===== src/rtl/lbus_dma_master_pkg.sv =====
// Shared definitions for the local-bus DMA master.
// - DefaultXlen : bus data/address width used by the core
// - WordInc     : byte stride between consecutive 32-bit words
// - dma_state_e : controller state encoding (3-bit)
package lbus_dma_master_pkg;

  localparam int unsigned DefaultXlen = 32;
  localparam int unsigned WordInc     = 4;

  typedef enum logic [2:0] {
    StIdle = 3'd0,
    StReq  = 3'd1,
    StRd   = 3'd2,
    StCap  = 3'd3,
    StWr   = 3'd4,
    StFin  = 3'd5
  } dma_state_e;

endpackage


===== src/rtl/lbus_dma_master.sv =====
// Local-bus DMA master: copies len_words 32-bit words from src_addr to dst_addr
// through the same addr/qin/we/qout interface the local-bus decoder uses.
// Ports:
//   clk, rst_n          clock, asynchronous active-low reset
//   start               one-cycle start pulse (honoured only when idle)
//   src_addr, dst_addr  byte addresses, low two bits ignored
//   len_words           number of words to copy (0 = finish without bus access)
//   abort               stop after the current word's write
//   busy, done, aborted status towards the register block
//   bus_req, bus_gnt    arbiter handshake
//   addr, qin, we, qout local-bus master signals
// All outputs are registered. Bus outputs are loaded on the edge that enters a
// state, so they line up with the state they belong to; done/aborted are
// loaded on the edge that leaves FIN.
module lbus_dma_master
  import lbus_dma_master_pkg::*;
#(
  parameter int unsigned XLEN   = DefaultXlen,
  parameter int unsigned LEN_W  = 16,
  parameter int unsigned RD_LAT = 1
) (
  input  logic             clk,
  input  logic             rst_n,
  input  logic             start,
  input  logic [XLEN-1:0]  src_addr,
  input  logic [XLEN-1:0]  dst_addr,
  input  logic [LEN_W-1:0] len_words,
  input  logic             abort,
  output logic             busy,
  output logic             done,
  output logic             aborted,
  output logic             bus_req,
  input  logic             bus_gnt,
  output logic [XLEN-1:0]  addr,
  output logic [XLEN-1:0]  qin,
  output logic [3:0]       we,
  input  logic [XLEN-1:0]  qout
);

  localparam int unsigned    LatW    = (RD_LAT > 1) ? $clog2(RD_LAT) : 1;
  localparam logic [LatW-1:0] LatInit = LatW'(RD_LAT - 1);
  localparam logic [XLEN-1:0] Inc     = XLEN'(WordInc);
  localparam logic [XLEN-1:0] AlignMask = ~XLEN'(3);

  dma_state_e       state_q;
  logic [XLEN-1:0]  src_q, dst_q, data_q, addr_q;
  logic [LEN_W-1:0] cnt_q;
  logic [LatW-1:0]  lat_q;
  logic             abort_q;
  logic             busy_q, done_q, aborted_q, bus_req_q;
  logic [3:0]       we_q;

  logic [XLEN-1:0]  src_nxt, dst_nxt;
  logic             last_word;

  // Addresses wrap silently modulo 2^XLEN.
  assign src_nxt   = src_q + Inc;
  assign dst_nxt   = dst_q + Inc;
  // Evaluated in WR: the word being written is the last one, or an abort has
  // been seen at any point during this word (including this very cycle).
  assign last_word = (cnt_q == LEN_W'(1)) || abort_q || abort;

  always_ff @(posedge clk or negedge rst_n) begin
    if (!rst_n) begin
      state_q   <= StIdle;
      src_q     <= '0;
      dst_q     <= '0;
      data_q    <= '0;
      addr_q    <= '0;
      cnt_q     <= '0;
      lat_q     <= '0;
      abort_q   <= 1'b0;
      busy_q    <= 1'b0;
      done_q    <= 1'b0;
      aborted_q <= 1'b0;
      bus_req_q <= 1'b0;
      we_q      <= '0;
    end else begin
      done_q <= 1'b0;
      case (state_q)
        StIdle: begin
          // abort is ignored here, so start always wins over a coincident abort.
          if (start) begin
            src_q     <= src_addr & AlignMask;
            dst_q     <= dst_addr & AlignMask;
            cnt_q     <= len_words;
            aborted_q <= 1'b0;
            abort_q   <= 1'b0;
            busy_q    <= 1'b1;
            if (len_words == '0) begin
              state_q <= StFin;
            end else begin
              state_q   <= StReq;
              bus_req_q <= 1'b1;
            end
          end
        end
        StReq: begin
          if (abort) begin
            abort_q   <= 1'b1;
            bus_req_q <= 1'b0;
            state_q   <= StFin;
          end else if (bus_gnt) begin
            state_q <= StRd;
            addr_q  <= src_q;
            lat_q   <= LatInit;
          end
        end
        StRd: begin
          if (abort) abort_q <= 1'b1;
          if (lat_q == '0) begin
            state_q <= StCap;
          end else begin
            lat_q <= lat_q - LatW'(1);
          end
        end
        StCap: begin
          // qout is valid this cycle; the data register also drives qin in WR.
          if (abort) abort_q <= 1'b1;
          data_q  <= qout;
          addr_q  <= dst_q;
          we_q    <= 4'hF;
          state_q <= StWr;
        end
        StWr: begin
          if (abort) abort_q <= 1'b1;
          src_q  <= src_nxt;
          dst_q  <= dst_nxt;
          cnt_q  <= cnt_q - LEN_W'(1);
          data_q <= '0;
          we_q   <= '0;
          if (last_word) begin
            bus_req_q <= 1'b0;
            addr_q    <= '0;
            state_q   <= StFin;
          end else if (bus_gnt) begin
            addr_q  <= src_nxt;
            lat_q   <= LatInit;
            state_q <= StRd;
          end else begin
            addr_q  <= '0;
            state_q <= StReq;
          end
        end
        StFin: begin
          done_q    <= 1'b1;
          aborted_q <= abort_q;
          busy_q    <= 1'b0;
          bus_req_q <= 1'b0;
          state_q   <= StIdle;
        end
        default: state_q <= StIdle;
      endcase
    end
  end

  assign busy    = busy_q;
  assign done    = done_q;
  assign aborted = aborted_q;
  assign bus_req = bus_req_q;
  assign addr    = addr_q;
  assign qin     = data_q;
  assign we      = we_q;

endmodule


===== config.mk =====
export PLATFORM = ihp-sg13g2
export DESIGN_NAME = lbus_dma_master
export DESIGN_NICKNAME = d
export VERILOG_FILES = /design/src/rtl/lbus_dma_master_pkg.sv /design/src/rtl/lbus_dma_master.sv
export SDC_FILE = /design/constraint.sdc
export NUM_CORES = 1
export LEC_CHECK = 0
export ABC_AREA = 1
export BUFFER_PORTS_ARGS = -buffer_cell sg13g2_buf_2
export CAP_MARGIN = 0
export CORE_MARGIN = 22
export CORE_UTILIZATION = 35
export CTS_BUF_LIST = sg13g2_buf_16
export DETAILED_ROUTE_END_ITERATION = 12
export GPL_TIMING_DRIVEN = 0
export SYNTH_ARGS = -nofsm -noshare
export SYNTH_HDL_FRONTEND = slang
export SYNTH_SLANG_ARGS = --single-unit

===== constraint.sdc =====
create_clock -name clk -period 2.8 [get_ports clk]
set_clock_uncertainty 0.05 [all_clocks]
set_input_delay 0.14 -clock clk [delete_from_list [all_inputs] [get_ports clk]]
set_output_delay 0.14 -clock clk [all_outputs]
set_load 0.01 [all_outputs]

==> run metrics, run 1 <==
ratio of final minimum period to clock period=98.2%; max cap viols=0; global-route Metal4 utilization=0.526%; required time at the worst-slack endpoint=2.92 ns; Cell Area, Synth=14,400 um2; tap cell count=0; post-CTS clock slew at the launch and capture registers of the worst setup and hold paths=0.02 ns; yosys warns=1; part of the Yosys area used for sequential elements=49.9%; largest voltage drop on the vdd net=12,500 uV; Logic pwr share=28.0%; total negative slack=0 ns; number of clock buffers inserted by TritonCTS=49; initial detailed-routing violation count=550; crit path to=dst_q[31]$_DFFE_PN0P_; number of filler cells placed in the layout=2,366; synthesized-area fraction occupied by ao, oa, aoi and oai cells=22.1%; antenna-violating nets left=0; cell internal pwr=0.00787 W; cell count after synthesis=977; Arr. time, crit path=2.87 ns; power per standard cell area=557 nW/um2; measured slew at the worst slew-check pin=0.397 ns; vias in the first global route=8,572; status=finished with violations; TritonCTS clock tree=built; failing checks=fanout limit; crit path max fanout=5; routed wire length on Metal4=2620 um; fraction of the core area covered by cells at the end of the flow=49.5%; Max Slew Vio Count=0; clk root buf=sg13g2_buf_16; GRT Total Usage=9.90%; highest-utilization routing layer at the global route stage=Metal2; number of antenna violations at the first check in global routing=0; combinational family with the most area after synthesis=compound AO/OA/AOI/OAI gates; total wire length after detailed routing=46,900 um; height of the die=247 um; setup repair after global routing missed its margin=yes; synthesized flop and latch total=147; routed length on Metal3=21,700 um; vias after detailed routing=8,695; number of primary I/O pins=189; final non-filler cell area=20,100 um2; post-synthesis cell type count=29; Die Footprint=61,000 um2; share of cells above drive strength 1=19.4%; sum of overflow across all layers after global routing=0; vias per cell=6.19; Max Clock Freq=364 MHz; capturing point of the worst reg2reg path=dst_q[31]$_DFFE_PN0P_; die width=247 um; Clk pwr share=31.1%; pin count of the biggest net entering global routing=17; placer's final routability congestion estimate=0.585; GR Metal2 Demand/Resource=23.5%; largest buffer count on any clock path=3; synthesized-area fraction occupied by and/or/nand/nor cells=16.3%; IO buf count=182; cell row count=53; post-placement cell area=16,700 um2; source of the worst register-to-register timing path=dst_q[3]$_DFFE_PN0P_; total routed wire length on the Metal2 layer=22,600 um; final-report hold violation count=0; classification of the worst setup path=register to register; worst slew margin relative to its limit=84.2%; mean instance size in the synthesized netlist=14.8 um2; power share of the sequential group=40.9%; wire length of the first global-routing pass=67,100 um; HPWL after detailed placement=35,600 um; Tmin final=2.75 ns; Remaining DRCs=0; switching share of total power=29.7%; critical path endpoint category=register; Reg2Reg Depth=20; hold crit path type=primary input to register; routed length per instance=33.4 um; final-stage net count=1,510; Initial DRT Pass Iterations=4; Num Clock Sinks=147; layout-stage area growth over the synthesis result=39.1%; diode insertion count for antenna repair=0; initial cell density of the core=35.6%; number of max-fanout violations in the final report=1; portion of netlist area occupied by mux cells=0.126%; H-Tree Level Count=5; xor and xnor fraction of the mapped netlist area=2.21%; startpoint type of the worst setup path=register; GRT Metal3 Usage=16.3%; crit path launch=dst_q[3]$_DFFE_PN0P_; Floorplan Core Area=40,600 um2; clock latency of the later-clocked register in the worst-skew pair=0.29 ns; register-to-register setup slack=0.05 ns; leakage power=1430 nW; setup violation total in the final timing report=0; switching power=0.00332 W
[sequential cells by signal (all words and copies together), names as in the netlist]
signal and cells:
src_q 30, bus_req 1, addr 30, cnt_q 16
busy 1, aborted 1, state_q 3, we 1
qin 32, abort_q 1, done 1, dst_q 30
[power by group through the flow]
stage,registers [W],clock network [W],logic [W]
2_1_floorplan,0.00454,0,0.00166
3_3_place_gp,0.00456,0,0.00277
3_5_place_dp,0.00457,0,0.00299
4_1_cts,0.00456,0.00347,0.00305
5_1_grt,0.00465,0.00358,0.00345
6_report,0.00458,0.00347,0.00313
[cells in the mapped netlist, drive strengths merged]
cell type,count,area [um2]
and2,2,18.1
and3,3,38.1
dfrbpq,147,7200
nand2b,17,154
nand3,23,209
nor4,10,109
inv,145,791
buf,63,546
a21o,25,318
nand4,9,98.0
nand2,106,791
nor3,21,256
nor2b,2,18.1
nand3b,2,25.4
mux2,1,18.1
a221oi,28,406
nor2,86,642
o21ai,145,1320
a21oi,82,744
tielo,1,7.26
xnor2,22,319
a22oi,37,401
[how the worst min path moves through the flow]
stage                             start               endpoint  slack [ns]  depth (start not counted)
floorplan                         start    abort_q$_DFFE_PN0P_        0.17                          1
global placement     qin[7]$_DFFE_PN0P_     qin[7]$_DFFE_PN0P_        0.23                          2
detailed placement  qin[17]$_DFFE_PN0P_    qin[17]$_DFFE_PN0P_        0.23                          2
CTS                        src_addr[17]  src_q[17]$_DFFE_PN0P_       0.003                          3
global route               src_addr[17]  src_q[17]$_DFFE_PN0P_       0.007                          3
finish                     src_addr[17]  src_q[17]$_DFFE_PN0P_        0.03                          3
[kinds of logic (layout without fill, tap and decap cells)]
kind of cell | Yosys count | in the layout
mux | 1 | 1
flops | 147 | 147
buf+inv | 208 | 634
other cells | 1 | 2
xor+xnor | 22 | 22
compound gates | 317 | 317
simple gates | 281 | 281
[repair_timing]
item	4_1_cts	5_1_grt
setup endpoints to repair	21	25
pin swaps	12	26
hold buffers	37	0
endpoints found under the hold margin	38	0
setup buffers	36	33
resized for setup	0	8
[final cells by class]
cell class | instances | area [um2] | share of cell area [%]
plain buffers | 63 | 546 | 2.72
inverters | 145 | 791 | 3.94
repair buffers | 364 | 3320 | 16.6
tie cells | 2 | 14.5 | 0.0723
clock buffers | 49 | 2220 | 11.1
multi-input cells | 621 | 5890 | 29.4
clock inverters | 13 | 70.8 | 0.353
flip-flops and latches | 147 | 7210 | 35.9
[per-stage QoR]
stage / total power [W] / hold WS (ns) / cells / worst slack [ns]
2_1_floorplan: 0.00620 / 0.169 / 978 / 0.293
3_3_place_gp: 0.00733 / 0.229 / 1160 / -0.343
3_5_place_dp: 0.00756 / 0.231 / 1239 / -0.452
4_1_cts: 0.0111 / 0.00323 / 1374 / 0.00527
5_1_grt: 0.0117 / 0.00663 / 1404 / -0.106
6_report: 0.0112 / 0.0264 / 1404 / 0.0513
[cell usage in the layout (no fill, tap or decap), types with 25 or more instances in the layout]
| cell type | Yosys | routed |
|---|---|---|
| sg13g2_a21o_1 | 25 | 25 |
| sg13g2_a221oi_1 | 28 | 28 |
| sg13g2_inv_1 | 144 | 157 |
| sg13g2_nand2_1 | 100 | 98 |
| sg13g2_dfrbpq_1 | 147 | 143 |
| sg13g2_o21ai_1 | 145 | 145 |
| sg13g2_buf_2 | 1 | 188 |
| sg13g2_nor2_1 | 81 | 81 |
| sg13g2_a21oi_1 | 82 | 81 |
| sg13g2_buf_1 | 55 | 194 |
| sg13g2_a22oi_1 | 37 | 37 |
| sg13g2_buf_16 | 0 | 49 |
| sg13g2_dlygate4sd3_1 | 0 | 37 |
[worst max-delay path, stage by stage, from the launching register on]
cell and delay (ns):
sg13g2_dfrbpq_2 0.20, sg13g2_nand2_2 0.08, sg13g2_nor3_2 0.13, sg13g2_nand4_1 0.12, sg13g2_buf_2 0.12, sg13g2_nor3_2 0.15
sg13g2_nand4_1 0.19, sg13g2_nor3_2 0.16, sg13g2_nand4_1 0.13, sg13g2_buf_4 0.12, sg13g2_nor3_2 0.16, sg13g2_nand3_1 0.21
sg13g2_nor3_2 0.14, sg13g2_nand3_1 0.10, sg13g2_buf_4 0.10, sg13g2_nor3_2 0.17, sg13g2_nand2_1 0.09, sg13g2_nand2_1 0.04
sg13g2_nand3_1 0.07, sg13g2_nand2_1 0.05, sg13g2_nand2_2 0.05
[per-layer routing]
layer / part of all wire [%] / vias to the layer above
Metal4: 5.6 / 7
Metal5: 0.060 / -
Metal2: 48 / 4090
Metal1: - / 4264
Metal3: 46 / 334
Note: power is estimated with default switching activity, not from simulation.
==> run 2: changes to the inputs <==
- ABC_AREA: 1 -> not set
==> run metrics, run 2 <==
status=finished with violations; failing checks=fanout limit; total negative slack=0 ns (unchanged); pin count of the biggest net entering global routing=17 (unchanged); required time at the worst-slack endpoint=2.90 ns (-0.02 ns); share of cells above drive strength 1=17.9% (-1.6 points); source of the worst register-to-register timing path=state_q[2]$_DFFE_PN0P_; yosys warns=1 (unchanged); routed length on Metal3=24,100 um (+11%); most numerous cell in the Yosys netlist=sg13g2_dfrbpq_1; clk root buf=sg13g2_buf_16; list of cells traversed by the critical path=buf_1 -> inv_1 -> buf_1 -> nor2_1 -> buf_1 -> buf_1 -> a21oi_1 -> buf_1 -> buf_1 -> a221oi_1 -> a22oi_1; crit path launch=state_q[2]$_DFFE_PN0P_; crit path max fanout=8 (+3); number of cells on the critical path=11 (-45%); die width=258 um (+4.5%); Die Footprint=66,600 um2 (+9.2%); Reg2Reg Depth=11 (-45%); HPWL after detailed placement=42,200 um (+18%); crit path to=addr[7]$_DFFE_PN0P_; GRT Total Usage=10.4% (+0.51 points); final-report hold violation count=0 (unchanged); share of the synthesized area in the top cell type=44.9% (-5.0 points); register-to-register setup slack=0.52 ns (+0.47 ns); clock latency of the later-clocked register in the worst-skew pair=0.29 ns (about the same); max cap viols=0 (unchanged); most common cell after layout, fill and taps aside=sg13g2_buf_1; wire length of the first global-routing pass=76,000 um (+13%); number of primary I/O pins=189 (unchanged); routed length per instance=36.3 um (+8.8%); vias after detailed routing=9,861 (+13%); most instantiated cells after synthesis=147 x sg13g2_dfrbpq_1, 142 x sg13g2_o21ai_1, 106 x sg13g2_nor2_1; largest area contributor in the synthesized netlist=sg13g2_dfrbpq_1; number of antenna violations at the first check in global routing=0 (unchanged); layout-stage area growth over the synthesis result=33.7%; number of max-fanout violations in the final report=1 (unchanged); topmost layer with routed signal wires=Metal5; number of clock buffers inserted by TritonCTS=49 (unchanged); Max Slew Vio Count=0 (unchanged); startpoint type of the worst setup path=register; H-Tree Level Count=5 (unchanged); post-synthesis cell type count=34 (+17%); height of the die=258 um (+4.5%); measured slew at the worst slew-check pin=0.449 ns (+0.0523 ns); leading cell types by total area after synthesis=sg13g2_dfrbpq_1 45%, sg13g2_o21ai_1 8.0%, sg13g2_a22oi_1 5.5%; capturing point of the worst reg2reg path=addr[7]$_DFFE_PN0P_; vias per cell=6.70 (+8.2%); total routed wire length on the Metal2 layer=26,100 um (+16%); placer's final routability congestion estimate=0.526 (-10%); ratio of final minimum period to clock period=81.5% (-17 points); combined buffer and inverter count along the critical path=7 (+4); diode insertion count for antenna repair=0 (unchanged); Floorplan Core Area=45,200 um2 (+11%); flip-flop cell with the highest count after synthesis=sg13g2_dfrbpq_1; routed wire length on Metal4=3190 um (+22%); setup repair after global routing missed its margin=no; worst slew margin relative to its limit=82.1% (-2.1 points); Cell Area, Synth=16,000 um2 (+11%); max reg flops=32 (unchanged); post-CTS clock slew at the launch and capture registers of the worst setup and hold paths=0.02 ns (about the same); cell row count=56 (+5.7%); Tmin final=2.28 ns (-0.468 ns); hold crit path type=primary input to register; antenna-violating nets left=0 (unchanged); cell count after synthesis=1,080 (+11%); TritonCTS clock tree=built; total wire length after detailed routing=53,400 um (+14%); vias in the first global route=9,602 (+12%); part of the Yosys area used for sequential elements=44.9% (-5.0 points); initial cell density of the core=35.5% (-0.060 points); synthesized flop and latch total=147 (unchanged); IO buf count=181 (-0.55%); classification of the worst setup path=register to register; initial detailed-routing violation count=745 (+35%); largest voltage drop on the vdd net=15,000 uV (+20%); leakage power=1630 nW (+14%); setup violation total in the final timing report=0 (unchanged); fraction of the core area covered by cells at the end of the flow=47.5% (-2.0 points); cell family with most CP delay=buffers and inverters; tap cell count=0 (unchanged); mean instance size in the synthesized netlist=14.9 um2 (+0.62%); Arr. time, crit path=2.38 ns (-0.49 ns); leading cell types in the layout, fill and taps excluded=203 x sg13g2_buf_1, 202 x sg13g2_buf_2, 147 x sg13g2_dfrbpq_1; Num Clock Sinks=147 (unchanged); library cell contributing the largest single delay on the critical path=sg13g2_a21oi_1; Max Clock Freq=438 MHz (+21%); power per standard cell area=582 nW/um2 (+4.4%); critical path endpoint category=register; largest buffer count on any clock path=3 (unchanged); final-stage net count=1,577 (+4.4%); sum of overflow across all layers after global routing=0 (unchanged); Remaining DRCs=0 (unchanged); Largest stage delay, worst path=0.34 ns (+0.13 ns); Initial DRT Pass Iterations=5 (+1); Resize count post-CTS=0 (unchanged); most frequent cell on the critical path=sg13g2_buf_1
run 2: cell types whose count changed in the layout (fill, tap and decap cells not counted), sizes merged, moves of 8 or more:
cell | before | now
and4 | 0 | 12
nand3 | 23 | 36
buf | 439 | 462
nand2 | 106 | 51
nand4 | 9 | 19
xor2 | 0 | 13
a22oi | 37 | 82
and2 | 2 | 18
or2 | 0 | 8
inv | 158 | 88
nor2 | 86 | 106
a21o | 25 | 16
mux2 | 1 | 25
run 2: timing repair:
action	4_1_cts	5_1_grt
endpoints found under the setup margin	0	0
setup buffers	0	0
hold buffers	44	0
hold endpoints to repair	44	0
run 2: where the power goes:
part / switching, W / internal [W] / total [W]
Combinational: 0.00267 / 0.00168 / 0.00435
Clock: 0.000937 / 0.00255 / 0.00348
Sequential: 0.000400 / 0.00425 / 0.00465
run 2: worst register-to-register path, stage by stage (launching register included):
cell	delay [ns]
sg13g2_dfrbpq_1	0.16
sg13g2_buf_1	0.11
sg13g2_inv_1	0.12
sg13g2_buf_1	0.27
sg13g2_nor2_1	0.15
sg13g2_buf_1	0.14
sg13g2_buf_1	0.21
sg13g2_a21oi_1	0.34
sg13g2_buf_1	0.20
sg13g2_buf_1	0.20
sg13g2_a221oi_1	0.09
sg13g2_a22oi_1	0.12
run 2: metal layers:
layer	track usage, %	up-vias
Metal1	-	4699
Metal3	16.8	454
Metal4	0.338	11
Metal5	0	-
Metal2	25.4	4697
run 2: cells by family (layout without fill, tap and decap cells):
group | after synthesis | after routing | share of synthesized area [%]
AND/OR/NAND/NOR | 320 | 320 | 17.6
buffers and inverters | 204 | 594 | 9.59
XOR/XNOR | 29 | 29 | 2.62
flip-flops | 147 | 147 | 44.9
AO/OA/AOI/OAI | 354 | 354 | 22.4
other | 1 | 2 | 0.0452
multiplexers | 25 | 25 | 2.84
run 2: stage by stage:
step / power (W) / worst slack [ns] / instance area, um2 / hold WS [ns] / std cells
floorplan: 0.00710 / 1.32 / 16100 / 0.187 / 1081
global placement: 0.00850 / 0.449 / 17700 / 0.236 / 1262
detailed placement: 0.00886 / 0.629 / 18400 / 0.240 / 1365
CTS: 0.0124 / 0.618 / 21500 / 0.00488 / 1471
global route: 0.0130 / 0.398 / 21500 / 0.00216 / 1471
finish: 0.0125 / 0.519 / 21500 / 0.0302 / 1471
run 2: how the worst min path moves through the flow:
stage,startpoint,end,depth (start not counted)
after CTS,len_words[13],cnt_q[13]$_DFFE_PN0P_,3
after global routing,src_addr[2],src_q[2]$_DFFE_PN0P_,3
after global placement,qin[9]$_DFFE_PN0P_,qin[9]$_DFFE_PN0P_,2
final,dst_addr[2],dst_q[2]$_DFFE_PN0P_,3
after floorplan,rst_n,abort_q$_DFFE_PN0P_,0
after detailed placement,qin[16]$_DFFE_PN0P_,qin[16]$_DFFE_PN0P_,2
run 2: cell type report:
cell class                 instances  area (um2)
buffer                           129        1130
clock buffer                      49        2220
clock inverter                    13        70.8
fill                            2696       23800
inverter                          75         408
multi-input combinational        728        7300
sequential                       147        7200
tie                                2        14.5
timing repair buffer             328        3110
==> run 3: changes to the inputs <==
- ABC_AREA: not set -> 1
- clock period: 2.8 -> 1.83 ns (I/O delays scaled with it)
==> run metrics, run 3 (synthesized netlist as in run 1, its figures left out) <==
initial detailed-routing violation count=558 (-25%); power per standard cell area=816 nW/um2 (+40%); Remaining DRCs=0 (unchanged); wire length of the first global-routing pass=73,500 um (-3.3%); layout-stage area growth over the synthesis result=50.5%; sum of overflow across all layers after global routing=0 (unchanged); Largest stage delay, worst path=0.20 ns (-0.14 ns); vias per cell=6.20 (-7.5%); Inst Count DP=1,239 (-9.2%); HPWL after detailed placement=35,900 um (-15%); share of cells above drive strength 1=25.9% (+8.0 points); register-to-register setup slack=-0.74 ns (-1.26 ns); most frequent cell on the critical path=sg13g2_nor2_2; status=finished with violations; Final Non-Filler Cells=1,518 (+3.2%); largest buffer count on any clock path=3 (unchanged); die width=247 um (-4.3%); vias after detailed routing=9,409 (-4.6%); library cell contributing the largest single delay on the critical path=sg13g2_a221oi_1; final-report hold violation count=0 (unchanged); Tmin final=2.57 ns (+0.293 ns); height of the die=247 um (-4.3%); measured slew at the worst slew-check pin=0.304 ns (-0.145 ns); list of cells traversed by the critical path=nand2_2 -> nor2_2 -> nand2_2 -> nor2_2 -> nand2_2 -> nor2_2 -> nand4_1 -> nor2_2 -> nand3_1 -> nor3_2 -> nand4_1 -> buf_2 -> nor3_2 -> nand2_2 -> nor2_2 -> buf_1 -> buf_2 -> xnor2_1 -> nor2_1 -> a221oi_1 -> a21oi_1; initial cell density of the core=35.6% (+0.060 points); clk root buf=sg13g2_buf_16; Die Footprint=61,000 um2 (-8.4%); number of clock buffers inserted by TritonCTS=49 (unchanged); clock latency of the later-clocked register in the worst-skew pair=0.29 ns (about the same); setup violation total in the final timing report=51 (+51); Max Slew Vio Count=0 (unchanged); required time at the worst-slack endpoint=1.93 ns (-0.97 ns); most common cell after layout, fill and taps aside=sg13g2_buf_1; H-Tree Level Count=5 (unchanged); hold crit path type=primary input to register; largest voltage drop on the vdd net=18,900 uV (+26%); classification of the worst setup path=register to register; tap cell count=0 (unchanged); diode insertion count for antenna repair=0 (unchanged); TritonCTS clock tree=built; final-stage net count=1,624 (+3.0%); number of antenna violations at the first check in global routing=0 (unchanged); antenna-violating nets left=0 (unchanged); IO buf count=182 (+0.55%); placer's final routability congestion estimate=0.585 (+11%); total negative slack=-23.31 ns (-23.31 ns); cell row count=53 (-5.4%); slack of the critical path=-0.744 ns (-1.26 ns); startpoint type of the worst setup path=register; leakage power=1360 nW (-17%); worst slew margin relative to its limit=87.9% (+5.8 points); vias in the first global route=9,674 (+0.75%); Num Clock Sinks=147 (unchanged); Floorplan Core Area=40,600 um2 (-10%); crit path max fanout=3 (-5); critical path endpoint category=register; number of max-fanout violations in the final report=1 (unchanged); leading cell types in the layout, fill and taps excluded=226 x sg13g2_buf_1, 222 x sg13g2_buf_2, 145 x sg13g2_o21ai_1; pin count of the biggest net entering global routing=17 (unchanged); combined buffer and inverter count along the critical path=3 (-4); ratio of final minimum period to clock period=141% (+59 points); GRT Total Usage=10.7% (+0.34 points); max reg flops=32 (unchanged); failing checks=fanout limit, setup timing; setup repair after global routing missed its margin=yes; Initial DRT Pass Iterations=5 (unchanged); max cap viols=0 (unchanged); total wire length after detailed routing=50,000 um (-6.4%); routed length per instance=32.9 um (-9.3%); Final Total Pwr=0.0177 W (+42%); post-CTS clock slew at the launch and capture registers of the worst setup and hold paths=0.02 ns (about the same); cell family with most CP delay=simple AND/OR/NAND/NOR gates; Max Clock Freq=388 MHz (-11%); number of primary I/O pins=189 (unchanged); Arr. time, crit path=2.68 ns (+0.30 ns)
[run 3: report_power, final]
group	switching [W]	internal, W
registers	0.000705	0.00637
logic	0.00323	0.00210
clock network	0.00142	0.00390
[run 3: worst min-delay path, delay by kind of cell]
family	cells	cell delay (ns)
buf+inv	1	0.07
compound gates	1	0.04
simple gates	2	0.12
[run 3: worst paths after layout]
path,start,cells past startpoint,endpoint
max reg2reg,src_q[3]$_DFFE_PN0P_,21,addr[24]$_DFFE_PN0P_
min in group asynchronous,rst_n,2,dst_q[15]$_DFFE_PN0P_
min reg2reg,qin[2]$_DFFE_PN0P_,2,qin[2]$_DFFE_PN0P_
min,abort,4,state_q[0]$_DFFE_PN0P_
max in group asynchronous,rst_n,4,cnt_q[11]$_DFFE_PN0P_
max,src_q[3]$_DFFE_PN0P_,21,addr[24]$_DFFE_PN0P_
[run 3: through the flow]
stage                     utilization, %  instance area [um2]  setup WS (ns)  hold WS [ns]
after floorplan                        -                14500         -0.665         0.121
after global placement              39.8                16100          -1.26         0.218
after detailed placement            41.2                16700          -1.38         0.220
after CTS                           53.4                21700         -0.744       0.00305
after global routing                53.5                21700         -0.907       0.00248
final                               53.5                21700         -0.744        0.0183
[run 3: final cells by class]
type	count	area (um2)
Buffer	61	544
Clock buffer	49	2220
Clock inverter	13	70.8
Fill cell	2227	18900
Inverter	145	840
Multi-Input combinational cell	621	6110
Sequential cell	147	7220
Tie cell	2	14.5
Timing Repair Buffer	480	4700
[run 3: layer usage]
layer,GRT usage [%],routed length (um)
Metal5,0,44
Metal2,25.7,23900
Metal4,1.24,3870
Metal3,17.1,22200
[run 3: timing repair]
item,CTS,global route
cloned,0,0
pin swaps,50,61
gates resized for setup,68,71
endpoints found under the hold margin,69,0
hold buffers,68,0
setup buffers,283,44
setup endpoints to repair,128,121
